`src/rtl/rgb_frame_loader.sv`:
```
// Byte-stream front end for the RGB memory unit: parses SYNC/MASK/data frames
// from a valid/ready source and commits staged R/G/B bytes with a one-cycle write pulse.
module rgb_frame_loader #(
    parameter logic [7:0] SYNC_BYTE      = 8'hA5,
    parameter int         TIMEOUT_CYCLES = 1000,
    parameter int         TO_W           = 16
) (
    input  logic       clk,
    input  logic       rst,
    input  logic       in_valid,
    input  logic [7:0] in_data,
    output logic       in_ready,
    output logic [7:0] r_data,
    output logic [7:0] g_data,
    output logic [7:0] b_data,
    output logic       we_r,
    output logic       we_g,
    output logic       we_b,
    output logic       busy,
    output logic       frame_done,
    output logic       frame_err
);

    typedef enum logic [1:0] {
        ST_IDLE   = 2'd0,
        ST_MASK   = 2'd1,
        ST_DATA   = 2'd2,
        ST_COMMIT = 2'd3
    } state_t;

    localparam logic [TO_W-1:0] TO_LAST =
        (TIMEOUT_CYCLES > 0) ? TO_W'(TIMEOUT_CYCLES - 1) : {TO_W{1'b0}};
    localparam logic TO_EN = (TIMEOUT_CYCLES > 0);

    state_t          state_q, state_d;
    logic [2:0]      mask_q, mask_d;
    logic [1:0]      ptr_q, ptr_d;
    logic [TO_W-1:0] to_q, to_d;
    logic [7:0]      r_q, r_d, g_q, g_d, b_q, b_d;
    logic            ready_q, ready_d;
    logic            busy_q, busy_d;
    logic            done_q, done_d;
    logic            err_q, err_d;
    logic [2:0]      we_q, we_d;
    logic            accept_s;
    logic            timeout_s;
    logic            mask_bad_s;
    logic [2:0]      first_s;
    logic [2:0]      next_s;

    // Returns {found, index} of the lowest set mask bit at or above 'from'.
    function automatic logic [2:0] next_set(input logic [2:0] m, input logic [1:0] from);
        logic [2:0] res;
        res = 3'b000;
        for (int i = 2; i >= 0; i--) begin
            if (m[i] && (i >= int'(from))) begin
                res = {1'b1, 2'(i)};
            end
        end
        return res;
    endfunction

    assign accept_s   = in_valid & ready_q;
    assign timeout_s  = TO_EN && (to_q == TO_LAST);
    assign mask_bad_s = (in_data[7:3] != 5'd0) || (in_data[2:0] == 3'd0);
    assign first_s    = next_set(in_data[2:0], 2'd0);
    assign next_s     = next_set(mask_q, ptr_q + 2'd1);

    // State register.
    always_ff @(posedge clk or posedge rst) begin
        if (rst) begin
            state_q <= ST_IDLE;
        end else begin
            state_q <= state_d;
        end
    end

    // Next-state decode; an accept always wins over an expiring timeout.
    always_comb begin
        state_d = state_q;
        err_d   = 1'b0;
        case (state_q)
            ST_IDLE: begin
                if (accept_s && (in_data == SYNC_BYTE)) begin
                    state_d = ST_MASK;
                end else begin
                    state_d = ST_IDLE;
                end
            end
            ST_MASK: begin
                if (accept_s) begin
                    if (mask_bad_s) begin
                        state_d = ST_IDLE;
                        err_d   = 1'b1;
                    end else begin
                        state_d = ST_DATA;
                    end
                end else if (timeout_s) begin
                    state_d = ST_IDLE;
                    err_d   = 1'b1;
                end else begin
                    state_d = ST_MASK;
                end
            end
            ST_DATA: begin
                if (accept_s) begin
                    if (next_s[2]) begin
                        state_d = ST_DATA;
                    end else begin
                        state_d = ST_COMMIT;
                    end
                end else if (timeout_s) begin
                    state_d = ST_IDLE;
                    err_d   = 1'b1;
                end else begin
                    state_d = ST_DATA;
                end
            end
            ST_COMMIT: begin
                state_d = ST_IDLE;
            end
            default: begin
                state_d = ST_IDLE;
            end
        endcase
    end

    // Datapath and output next values; outputs are decoded from the next state so they register cleanly.
    always_comb begin
        mask_d = mask_q;
        ptr_d  = ptr_q;
        to_d   = {TO_W{1'b0}};
        r_d    = r_q;
        g_d    = g_q;
        b_d    = b_q;
        if ((state_q == ST_MASK) || (state_q == ST_DATA)) begin
            if (accept_s || timeout_s) begin
                to_d = {TO_W{1'b0}};
            end else begin
                to_d = to_q + TO_W'(1);
            end
        end else begin
            to_d = {TO_W{1'b0}};
        end
        if ((state_q == ST_MASK) && accept_s && !mask_bad_s) begin
            mask_d = in_data[2:0];
            ptr_d  = first_s[1:0];
        end else if ((state_q == ST_DATA) && accept_s) begin
            case (ptr_q)
                2'd0:    r_d = in_data;
                2'd1:    g_d = in_data;
                2'd2:    b_d = in_data;
                default: r_d = r_q;
            endcase
            ptr_d = next_s[1:0];
        end else begin
            mask_d = mask_q;
        end
        ready_d = (state_d != ST_COMMIT);
        busy_d  = (state_d != ST_IDLE);
        done_d  = (state_d == ST_COMMIT);
        we_d    = (state_d == ST_COMMIT) ? mask_d : 3'b000;
    end

    // Datapath and registered outputs.
    always_ff @(posedge clk or posedge rst) begin
        if (rst) begin
            mask_q  <= 3'b000;
            ptr_q   <= 2'd0;
            to_q    <= {TO_W{1'b0}};
            r_q     <= 8'h00;
            g_q     <= 8'h00;
            b_q     <= 8'h00;
            ready_q <= 1'b0;
            busy_q  <= 1'b0;
            done_q  <= 1'b0;
            err_q   <= 1'b0;
            we_q    <= 3'b000;
        end else begin
            mask_q  <= mask_d;
            ptr_q   <= ptr_d;
            to_q    <= to_d;
            r_q     <= r_d;
            g_q     <= g_d;
            b_q     <= b_d;
            ready_q <= ready_d;
            busy_q  <= busy_d;
            done_q  <= done_d;
            err_q   <= err_d;
            we_q    <= we_d;
        end
    end

    assign in_ready   = ready_q;
    assign r_data     = r_q;
    assign g_data     = g_q;
    assign b_data     = b_q;
    assign we_r       = we_q[0];
    assign we_g       = we_q[1];
    assign we_b       = we_q[2];
    assign busy       = busy_q;
    assign frame_done = done_q;
    assign frame_err  = err_q;

endmodule

```
`config.mk`:
```
export PLATFORM = asap7
export DESIGN_NAME = rgb_frame_loader
export DESIGN_NICKNAME = d
export VERILOG_FILES = /design/src/rtl/rgb_frame_loader.sv
export SDC_FILE = /design/constraint.sdc
export NUM_CORES = 1
export LEC_CHECK = 0
export BUFFER_PORTS_ARGS = -buffer_cell BUFx2_ASAP7_75t_R
export CAP_MARGIN = 20
export CORE_UTILIZATION = 45
export CORNER = TC
export DETAILED_ROUTE_END_ITERATION = 8
export MAX_ROUTING_LAYER = M5
export PLACE_DENSITY_LB_ADDON = 0.25
export SETUP_SLACK_MARGIN = 2.0
export SYNTH_ARGS = -nofsm -noshare
export SYNTH_HDL_FRONTEND = slang
export SYNTH_SLANG_ARGS = --single-unit
```
`constraint.sdc`:
```
# times in ps, capacitances in fF
create_clock -name clk -period 440 [get_ports clk]
set_clock_uncertainty 15 [all_clocks]
set_input_delay 88 -clock clk [delete_from_list [all_inputs] [get_ports clk]]
set_output_delay 88 -clock clk [all_outputs]
set_load 2 [all_outputs]
```
==> flow_summary_export.csv, run 1 <==
group,metric,value,unit
pwr,p_sw,0.163,mW
clock_tree,cts_hold_buf,0,
finish,areaGrowthSynthToFinish,19.5,%
synth,ys_warn_count,1,
sta,slew_headroom,25.1,%
worst_setup_path,cp-endpoint,"to_q[15]",
pwr,power_frac_comb,42.5,%
pwr,seqPwrFrac,41.5,%
synth,synthTopCellsByArea,"DFFASRHQNx1, OA21x2, INVx1, NAND2x1, AO21x1",
finish,fillers,461,
clock_tree,cts_setup_buffers,0,
finish,seq_area,20.5,sq um
finish,fin_util,55.5,%
synth,synth_cell_types,33,
clock_tree,clockBufferDepth,2,
finish,num_antenna_cells,0,
worst_setup_path,cp.required,472,ps
clock_tree,cts_tree,"built",
clock_tree,worstSkewPairLatency,61,ps
floorplan,die_width,11.2,microns
worst_setup_path,crit_path_start,"to_q[0]",
synth,synth_area_per_cell,0.149,sq um
pwr,p_leak,30.3,nW
sta,slew_viol_final,0,
pwr,power,0.449,mW
worst_setup_path,crit_fanout,8,
sta,fin_hold_ws,29.8,ps
drt,viasPerCell,6.22,
grt,grt_pass1_wl,1.11,mm
floorplan,die_height,11.2,microns
sta,worst_slack,86.8,ps
drt,ant_nets,0,
synth,synth_top_area_share,54.2,%
worst_setup_path,r2r_slack,87,ps
worst_setup_path,rr_startpoint,"to_q[0]",
finish,drive_gt1_share,32.5,%
drt,m3_length,344,microns
worst_setup_path,worst_r2r_endpoint,"to_q[15]",
worst_setup_path,critical_path_class,"reg2reg",
clock_tree,cts-root-buf,"BUFx2",
finish,multi_input_area,14.6,sq um
worst_setup_path,critPathArrivalTime,385,ps
placement,place_hpwl,503,microns
placement,gp_congestion,0.575,
pwr,vdd_drop_max,2.70,mV
floorplan,core,81.3,sq um
clock_tree,htree_levels,2,
sta,setup_viol,0,
grt,grt_pass1_vias,2389,
worst_setup_path,reg2reg_depth,5,
clock_tree,cts_buffers,5,
outcome,status,"finished clean",
grt,track_usage,9.06,%
sta,fmax,2830,MHz
synth,synth_seq_cells,54,
placement,dp.cells,406,
floorplan,initial_core_util,46.5,%
synth,synthCells,254,
drt,vias,2575,
placement,dp_slack,95.5,ps
finish,final_cells,414,
grt,grt_max_degree,55,
finish,nNetsFinal,358,
drt,highest_layer,"M5",
synth,syn_area,37.8,sq um
floorplan,die_area,125,sq um
placement,dpl-instance-area,44.4,sq um
drt,wl_per_cell,1.66,microns
pwr,power_frac_clock,16.0,%
sta,period_share,80.3,%
floorplan,row_count,33,
clock_tree,cts_resized,0,
run,cap_violations,0,
synth,synthFlopType,"DFFASRHQNx1",
synth,yosys.area.top_type,"DFFASRHQNx1",
drt,drt-initial-drc-count,88,
hold_path,holdCritPathClass,"in2reg",
drt,wl_m2,258,microns
sta,tightest_slew,240,ps
pwr,sw_frac_of_total,36.4,%
worst_setup_path,start_kind,"flip-flop",
sta,hold_viol,0,
drt,routed_wl,687,microns
finish,final_area,45.2,sq um
worst_setup_path,worstSetupEndpointType,"flip-flop",
clock_tree,worst_setup_hold_path_clk_slew,53,ps
placement,io_buffer_count,41,
sta,fin_tns_setup,0,ps
sta,rsz0062_at_grt,"false",
drt,drc_errors,0,
drt,dr_wl_m4,64,microns
floorplan,io_pins,42,
pwr,power.density,9940,nW/um^2
drt,drt-pass1-iter-count,3,
synth,seq_area_frac_synth,54.2,%
pwr,internal_power,0.286,mW
clock_tree,clock_sinks,54,
synth,async_reset_ff_share,100,%
grt,grt_overflow,0,
sta,post-route-min-period,353,ps
synth_stat cells, types with 4 or more instances:
cell / instances
AND2x2: 6
AND3x1: 13
AND4x1: 4
AO21x1: 19
BUFx2: 8
DFFASRHQNx1: 54
INVx1: 44
NAND2x1: 20
NOR2x1: 4
OA211x2: 5
OA21x2: 30
OAI21x1: 5
OR2x2: 7
OR3x1: 6
routing by layer:
layer,up-vias,GRT usage (%)
M1,967,-
M3,149,14.3
M5,0,1.99
M4,24,1.98
M7,-,-
M6,0,-
M2,1435,15.6
critical path: stages, from the launching register on:
cell and delay, ps:
DFFASRHQNx1 86, OR5x1 74, OR3x2 54, OR5x1 55, XOR2x2 38, AND2x4 18
power by group through the flow:
stage               Sequential (mW)  Combinational, mW  Clock [mW]
floorplan                     0.186              0.146           0
global placement              0.191              0.190           0
detailed placement            0.191              0.192           0
CTS                           0.187              0.193      0.0730
global route                  0.189              0.201      0.0773
finish                        0.187              0.191      0.0717
registers in the layout, indices dropped and copies added (netlist names):
signal / count
ptr_q: 2
state_q: 2
busy: 1
we_q: 3
frame_done: 1
r_data: 8
to_q: 16
frame_err: 1
mask_q: 3
g_data: 8
b_data: 8
in_ready: 1
cell usage in the layout, fill, tap and decap left out:
cell type / count
NOR2x1: 4
AO221x1: 1
AND2x4: 1
INVx1: 43
OA21x2: 30
XNOR2x2: 1
XOR2x2: 2
NOR3x1: 1
AOI22x1: 2
OR3x2: 3
OR2x2: 7
AND2x2: 6
TIEHIx1: 54
INVx4: 1
OR4x1: 3
OR3x1: 6
OA22x2: 1
NAND2x1: 20
BUFx10: 1
AND5x1: 1
INVx2: 2
AO21x1: 19
AND4x1: 4
NAND3x1: 1
OR5x1: 3
INVx5: 1
OR2x4: 1
OA211x2: 5
AND3x1: 13
OAI21x1: 5
AND3x2: 3
BUFx2: 46
OA31x2: 1
AOI21x1: 1
BUFx3: 1
DFFASRHQNx1: 54
cell families (layout without fill, tap and decap cells):
logic type / after synthesis / after routing / synth area share (%)
DFF: 54 / 54 / 54.2
buffers and inverters: 54 / 95 / 7.18
and+or+nand+nor: 77 / 77 / 19.3
AOI/OAI and AO/OA: 65 / 65 / 18.0
other: 1 / 54 / 0.116
xor gates and xnor gates: 3 / 3 / 1.27
final cells by class:
cell class,instances,area share (%)
tap,66,4.26
multi-input combinational,145,32.3
tie,54,5.23
sequential,54,45.3
timing repair buffer,42,6.81
clock buffer,6,1.26
clock inverter,2,0.420
inverter,45,4.42
worst min path at each step:
| stage | start | endpoint | slack (ps) | depth (start not counted) |
|---|---|---|---|---|
| floorplan | r_data[0] | r_data[0] | 54 | 2 |
| global placement | r_data[7] | r_data[7] | 56 | 2 |
| detailed placement | r_data[3] | r_data[3] | 58 | 2 |
| CTS | in_data[3] | b_data[3] | 30 | 2 |
| global route | in_data[6] | b_data[6] | 26 | 2 |
| finish | in_data[3] | b_data[3] | 30 | 2 |
Note: power is estimated with default switching activity, not from simulation.
==> run 2: changes to the inputs <==
==> constraint.sdc (replaced) <==
# times in ps, capacitances in fF
create_clock -name clk -period 295 [get_ports clk]
set_clock_uncertainty 15 [all_clocks]
set_input_delay 59 -clock clk [delete_from_list [all_inputs] [get_ports clk]]
set_output_delay 59 -clock clk [all_outputs]
set_load 2 [all_outputs]
==> run 2 against run 1 <==
Clock power grew 39%. Setup slack lost 86 ps. Combinational power grew 59%. Count of clock-buffer cells in the layout shrank 1. Die area is the same. Largest cell class unchanged. Critical path type unchanged. First-iteration DRC count shrank 20%. Sequential share of layout area shrank 3.0 points. Worst hold slack lost 28 ps. Global-route usage grew 0.42 points. Flip-flop and latch count is the same.
==> flow_summary_export.csv, run 2 (synthesized netlist as in run 1, its figures left out) <==
group,metric,value,unit
sta,hold_viol,0,
finish,layout_common_cells,"DFFASRHQNx1, TIEHIx1, BUFx2",
finish,top_register,"to_q",
finish,nNetsFinal,395,
placement,place_hpwl,539,microns
floorplan,initial_core_util,46.5,%
pwr,seqPwrFrac,40.5,%
finish,areaGrowthSynthToFinish,27.9,%
clock_tree,worstSkewPairLatency,61,ps
clock_tree,htree_levels,2,
grt,track_usage,9.48,%
sta,tightest_slew,76.1,ps
grt,grt_pass1_wl,1.17,mm
drt,vias,2696,
sta,slew_viol_final,0,
worst_setup_path,critical_path_class,"reg2reg",
floorplan,io_pins,42,
clock_tree,worst_setup_hold_path_clk_slew,56,ps
grt,grt_util_m4,2.14,%
finish,num_antenna_cells,0,
grt,grt_overflow,0,
sta,slew_headroom,76.2,%
pwr,power_frac_clock,14.7,%
sta,worst_slack,0.743,ps
placement,dp.cells,432,
pwr,p_sw,0.251,mW
clock_tree,clock_sinks,54,
placement,dpl-instance-area,46.7,sq um
sta,setup_viol,0,
pwr,power.density,14000,nW/um^2
worst_setup_path,start_kind,"flip-flop",
worst_setup_path,reg2reg_depth,6,
clock_tree,clockBufferDepth,2,
floorplan,die_width,11.2,microns
pwr,sw_frac_of_total,37.0,%
worst_setup_path,cp.required,326,ps
finish,largest_reg_flops,16,
placement,dp_slack,2.91,ps
outcome,status,"finished clean",
floorplan,die_area,125,sq um
placement,gp_congestion,0.562,
pwr,power_frac_comb,44.8,%
finish,final_cells,451,
drt,wl_m2,266,microns
clock_tree,cts-root-buf,"BUFx2",
sta,fin_tns_setup,0,ps
pwr,internal_power,0.427,mW
grt,grt_max_degree,40,
drt,m3_length,366,microns
worst_setup_path,worstSetupEndpointType,"flip-flop",
grt,use_m3,15.0,%
worst_setup_path,r2r_slack,0.7,ps
drt,drc_errors,0,
floorplan,die_height,11.2,microns
finish,drive_gt1_share,39.0,%
grt,grt_pass1_vias,2477,
run,cap_violations,0,
floorplan,row_count,33,
pwr,p_leak,36.5,nW
grt,gr-usage-m2,16.3,%
worst_setup_path,critPathArrivalTime,325,ps
hold_path,holdCritPathClass,"in2async",
clock_tree,cts_buffers,5,
finish,fillers,469,
sta,post-route-min-period,294,ps
drt,drt-initial-drc-count,70,
drt,dr_wl_m4,72,microns
sta,period_share,99.7,%
drt,drt-pass1-iter-count,2,
grt,busiest_layer,"M2",
sta,fmax,3400,MHz
worst_setup_path,crit_fanout,5,
pwr,power,0.678,mW
drt,ant_nets,0,
drt,viasPerCell,5.98,
drt,wl_per_cell,1.60,microns
drt,routed_wl,721,microns
pwr,vdd_drop_max,3.97,mV
clock_tree,cts_tree,"built",
finish,final_area,48.3,sq um
sta,rsz0062_at_grt,"true",
floorplan,core,81.3,sq um
placement,io_buffer_count,41,
run 2: worst max-delay path, stage by stage, from the launching register on:
cell and delay, ps:
DFFASRHQNx1 70, OR5x1 53, OR3x2 38, BUFx6f 20
OR4x1 39, NAND2x1 14, AND3x2 29
run 2: routing by layer:
metal / vias to the layer above / part of all wire (%)
M7: - / 0
M1: 1041 / -
M2: 1503 / 37
M3: 131 / 51
M4: 21 / 10
M5: 0 / 2.2
M6: 0 / 0
run 2: area by class of cell:
cell class	count	area, sq um	share of cell area (%)
flip-flops and latches	54	20.5	42.4
multi-input cells	145	14.6	30.1
well taps	66	1.92	3.98
inverters	45	2.00	4.13
clock inverters	3	0.306	0.633
clock buffers	5	0.365	0.754
tie cells	54	2.36	4.89
repair buffers	79	6.34	13.1
run 2: through the flow:
stage / util [%] / hold slack [ps]
floorplan: - / 54.0
global placement: 57.5 / 55.1
detailed placement: 57.5 / 55.6
CTS: 58.7 / 0.0232
global route: 59.4 / 0.660
finish: 59.4 / 1.46
run 2: power by group through the flow:
| stage | logic [mW] | clock network, mW | registers [mW] |
|---|---|---|---|
| 5_1_grt | 0.320 | 0.106 | 0.278 |
| 3_5_place_dp | 0.299 | 0 | 0.282 |
| 2_1_floorplan | 0.218 | 0 | 0.278 |
| 4_1_cts | 0.301 | 0.101 | 0.275 |
| 6_report | 0.304 | 0.0995 | 0.275 |
| 3_3_place_gp | 0.296 | 0 | 0.281 |
run 2: final timing paths:
check,from,endpoint
min,rst,r_data[4]
min reg2reg,r_data[3],r_data[3]
min in group clk,in_data[6],r_data[6]
max reg2reg,to_q[3],to_q[14]
max,to_q[3],to_q[14]
max in group asynchronous,rst,mask_q[0]
run 2: what timing repair did:
item	CTS	global route
endpoints found under the hold margin	17	9
setup endpoints to repair	2	4
pin swaps	5	2
resized for setup	1	0
setup buffers	1	4
hold buffers	2	4
==> run 3: changes to the inputs <==
--- a/config.mk
+++ b/config.mk
@@ -5,11 +5,11 @@
 export SDC_FILE = /design/constraint.sdc
 export NUM_CORES = 1
 export LEC_CHECK = 0
-export BUFFER_PORTS_ARGS = -buffer_cell BUFx2_ASAP7_75t_R
 export CAP_MARGIN = 20
 export CORE_UTILIZATION = 45
 export CORNER = TC
 export DETAILED_ROUTE_END_ITERATION = 8
+export DONT_BUFFER_PORTS = 1
 export MAX_ROUTING_LAYER = M5
 export PLACE_DENSITY_LB_ADDON = 0.25
 export SETUP_SLACK_MARGIN = 2.0
==> run 3 against run 2 <==
Via count decreased by 4.7%. Flip-flop and latch count unchanged. Total power decreased by 7.3%. Critical endpoint unchanged. Register-to-register slack improved by 2 ps. Highest routed layer unchanged.
==> flow_summary_export.csv, run 3 (synthesized netlist as in run 1, its figures left out) <==
group,metric,value,unit
drt,ant_nets,0,
finish,fin_util,56.6,%
drt,drc_errors,0,
floorplan,initial_core_util,46.5,%
clock_tree,worst_setup_hold_path_clk_slew,44,ps
clock_tree,htree_levels,2,
sta,post-route-min-period,293,ps
drt,routed_wl,731,microns
finish,fillers,423,
grt,grt_overflow,0,
worst_setup_path,slowest_stage,"DFFASRHQNx1",
grt,track_usage,9.39,%
finish,nNetsFinal,363,
worst_setup_path,start_kind,"flip-flop",
finish,final_cells,419,
worst_setup_path,crit_fanout,4,
grt,grt_pass1_vias,2343,
drt,wl_per_cell,1.74,microns
floorplan,die_width,11.2,microns
worst_setup_path,worstSetupEndpointType,"flip-flop",
sta,tightest_slew,101,ps
drt,drt-initial-drc-count,46,
pwr,vdd_drop_max,3.38,mV
grt,grt_pass1_wl,1.15,mm
floorplan,core,81.3,sq um
worst_setup_path,slowest_delay,69,ps
placement,dpl-instance-area,43.5,sq um
hold_path,holdCritPathClass,"in2reg",
clock_tree,clock_sinks,54,
clock_tree,cts_tree,"built",
floorplan,io_pins,42,
finish,top_register,"to_q",
finish,largest_reg_flops,16,
drt,viasPerCell,6.13,
clock_tree,worstSkewPairLatency,60,ps
sta,slew_headroom,68.5,%
sta,rsz0062_at_grt,"true",
worst_setup_path,critPathArrivalTime,319,ps
outcome,status,"finished clean",
placement,place_hpwl,513,microns
placement,gp_congestion,0.574,
sta,fin_hold_ws,3.82,ps
placement,dp.cells,388,
finish,num_antenna_cells,0,
pwr,power,0.629,mW
finish,layout_common_cells,"DFFASRHQNx1, TIEHIx1, INVx1",
sta,slew_viol_final,0,
floorplan,row_count,33,
clock_tree,cts_buffers,5,
pwr,power_frac_comb,39.7,%
worst_setup_path,path_cells,"OR5x1 > OR3x2 > BUFx6f > OR4x1 > NAND2x1 > AND3x2",
finish,drive_gt1_share,33.7,%
pwr,p_sw,0.230,mW
pwr,power.density,13700,nW/um^2
sta,period_share,99.2,%
finish,final_area,46.0,sq um
worst_setup_path,critical_path_class,"reg2reg",
floorplan,die_height,11.2,microns
sta,hold_viol,0,
drt,drt-pass1-iter-count,4,
drt,vias,2569,
pwr,p_leak,33.7,nW
pwr,internal_power,0.398,mW
grt,grt_max_degree,32,
clock_tree,clockBufferDepth,2,
sta,setup_viol,0,
placement,io_buffer_count,0,
floorplan,die_area,125,sq um
sta,fmax,3420,MHz
run,cap_violations,0,
worst_setup_path,cp.required,321,ps
finish,areaGrowthSynthToFinish,21.8,%
pwr,sw_frac_of_total,36.7,%
pwr,power_frac_clock,16.6,%
pwr,seqPwrFrac,43.7,%
clock_tree,cts-root-buf,"BUFx2",
[run 3: metrics by stage]
stage | setup TNS [ps] | setup WS, ps
floorplan | -33.9 | -27.8
global placement | 0 | 5.14
detailed placement | 0 | 3.88
CTS | -1.85 | -1.85
global route | -9.55 | -5.49
finish | 0 | 2.49
[run 3: what timing repair did]
item	4_1_cts	5_1_grt
gates resized for setup	0	1
setup buffers	0	3
cloned	0	1
setup endpoints to repair	2	10
hold buffers	13	6
endpoints found under the hold margin	52	14
pin swaps	4	4
[run 3: critical path, delay by kind of cell, from the launching register on]
family | cells | cell delay (ps)
simple gates | 5 | 171
flops | 1 | 69
buf+inv | 1 | 21
[run 3: cell type report]
class	instances	area, sq um	area share (%)
Clock buffer	7	0.642	1.39
Clock inverter	1	0.102	0.222
Inverter	45	2.00	4.34
Multi-Input combinational cell	146	14.7	31.9
Sequential cell	54	20.5	44.5
Tap cell	66	1.92	4.18
Tie cell	54	2.36	5.13
Timing Repair Buffer	46	3.86	8.39
[run 3: layer usage]
| metal | wire length (microns) | up-vias | part of all wire, % | global-route usage [%] |
|---|---|---|---|---|
| M7 | 0 | - | 0 | - |
| M6 | 0 | 0 | 0 | - |
| M5 | 22 | 0 | 3.0 | 1.89 |
| M4 | 70 | 30 | 9.6 | 2.47 |
| M3 | 359 | 114 | 49 | 14.5 |
| M2 | 278 | 1446 | 38 | 16.5 |
| M1 | - | 979 | - | - |
[run 3: path summary, 6_finish.rpt]
check / start / to / slack, ps / cells after the start
max in group asynchronous: rst / g_data[4] / 200 / 4
max: to_q[3] / to_q[14] / 2 / 6
min in group asynchronous: rst / to_q[15] / 18 / 4
min: in_data[1] / ptr_q[0] / 4 / 3
max reg2reg: to_q[3] / to_q[14] / 2 / 6
min reg2reg: r_data[5] / r_data[5] / 53 / 2
[run 3: power groups by stage]
stage                     combinational, mW  sequential (mW)  clock [mW]
after floorplan                       0.218            0.278           0
after detailed placement              0.241            0.282           0
after global placement                0.238            0.282           0
after CTS                             0.246            0.275       0.107
final                                 0.249            0.275       0.104
after global routing                  0.262            0.279       0.111
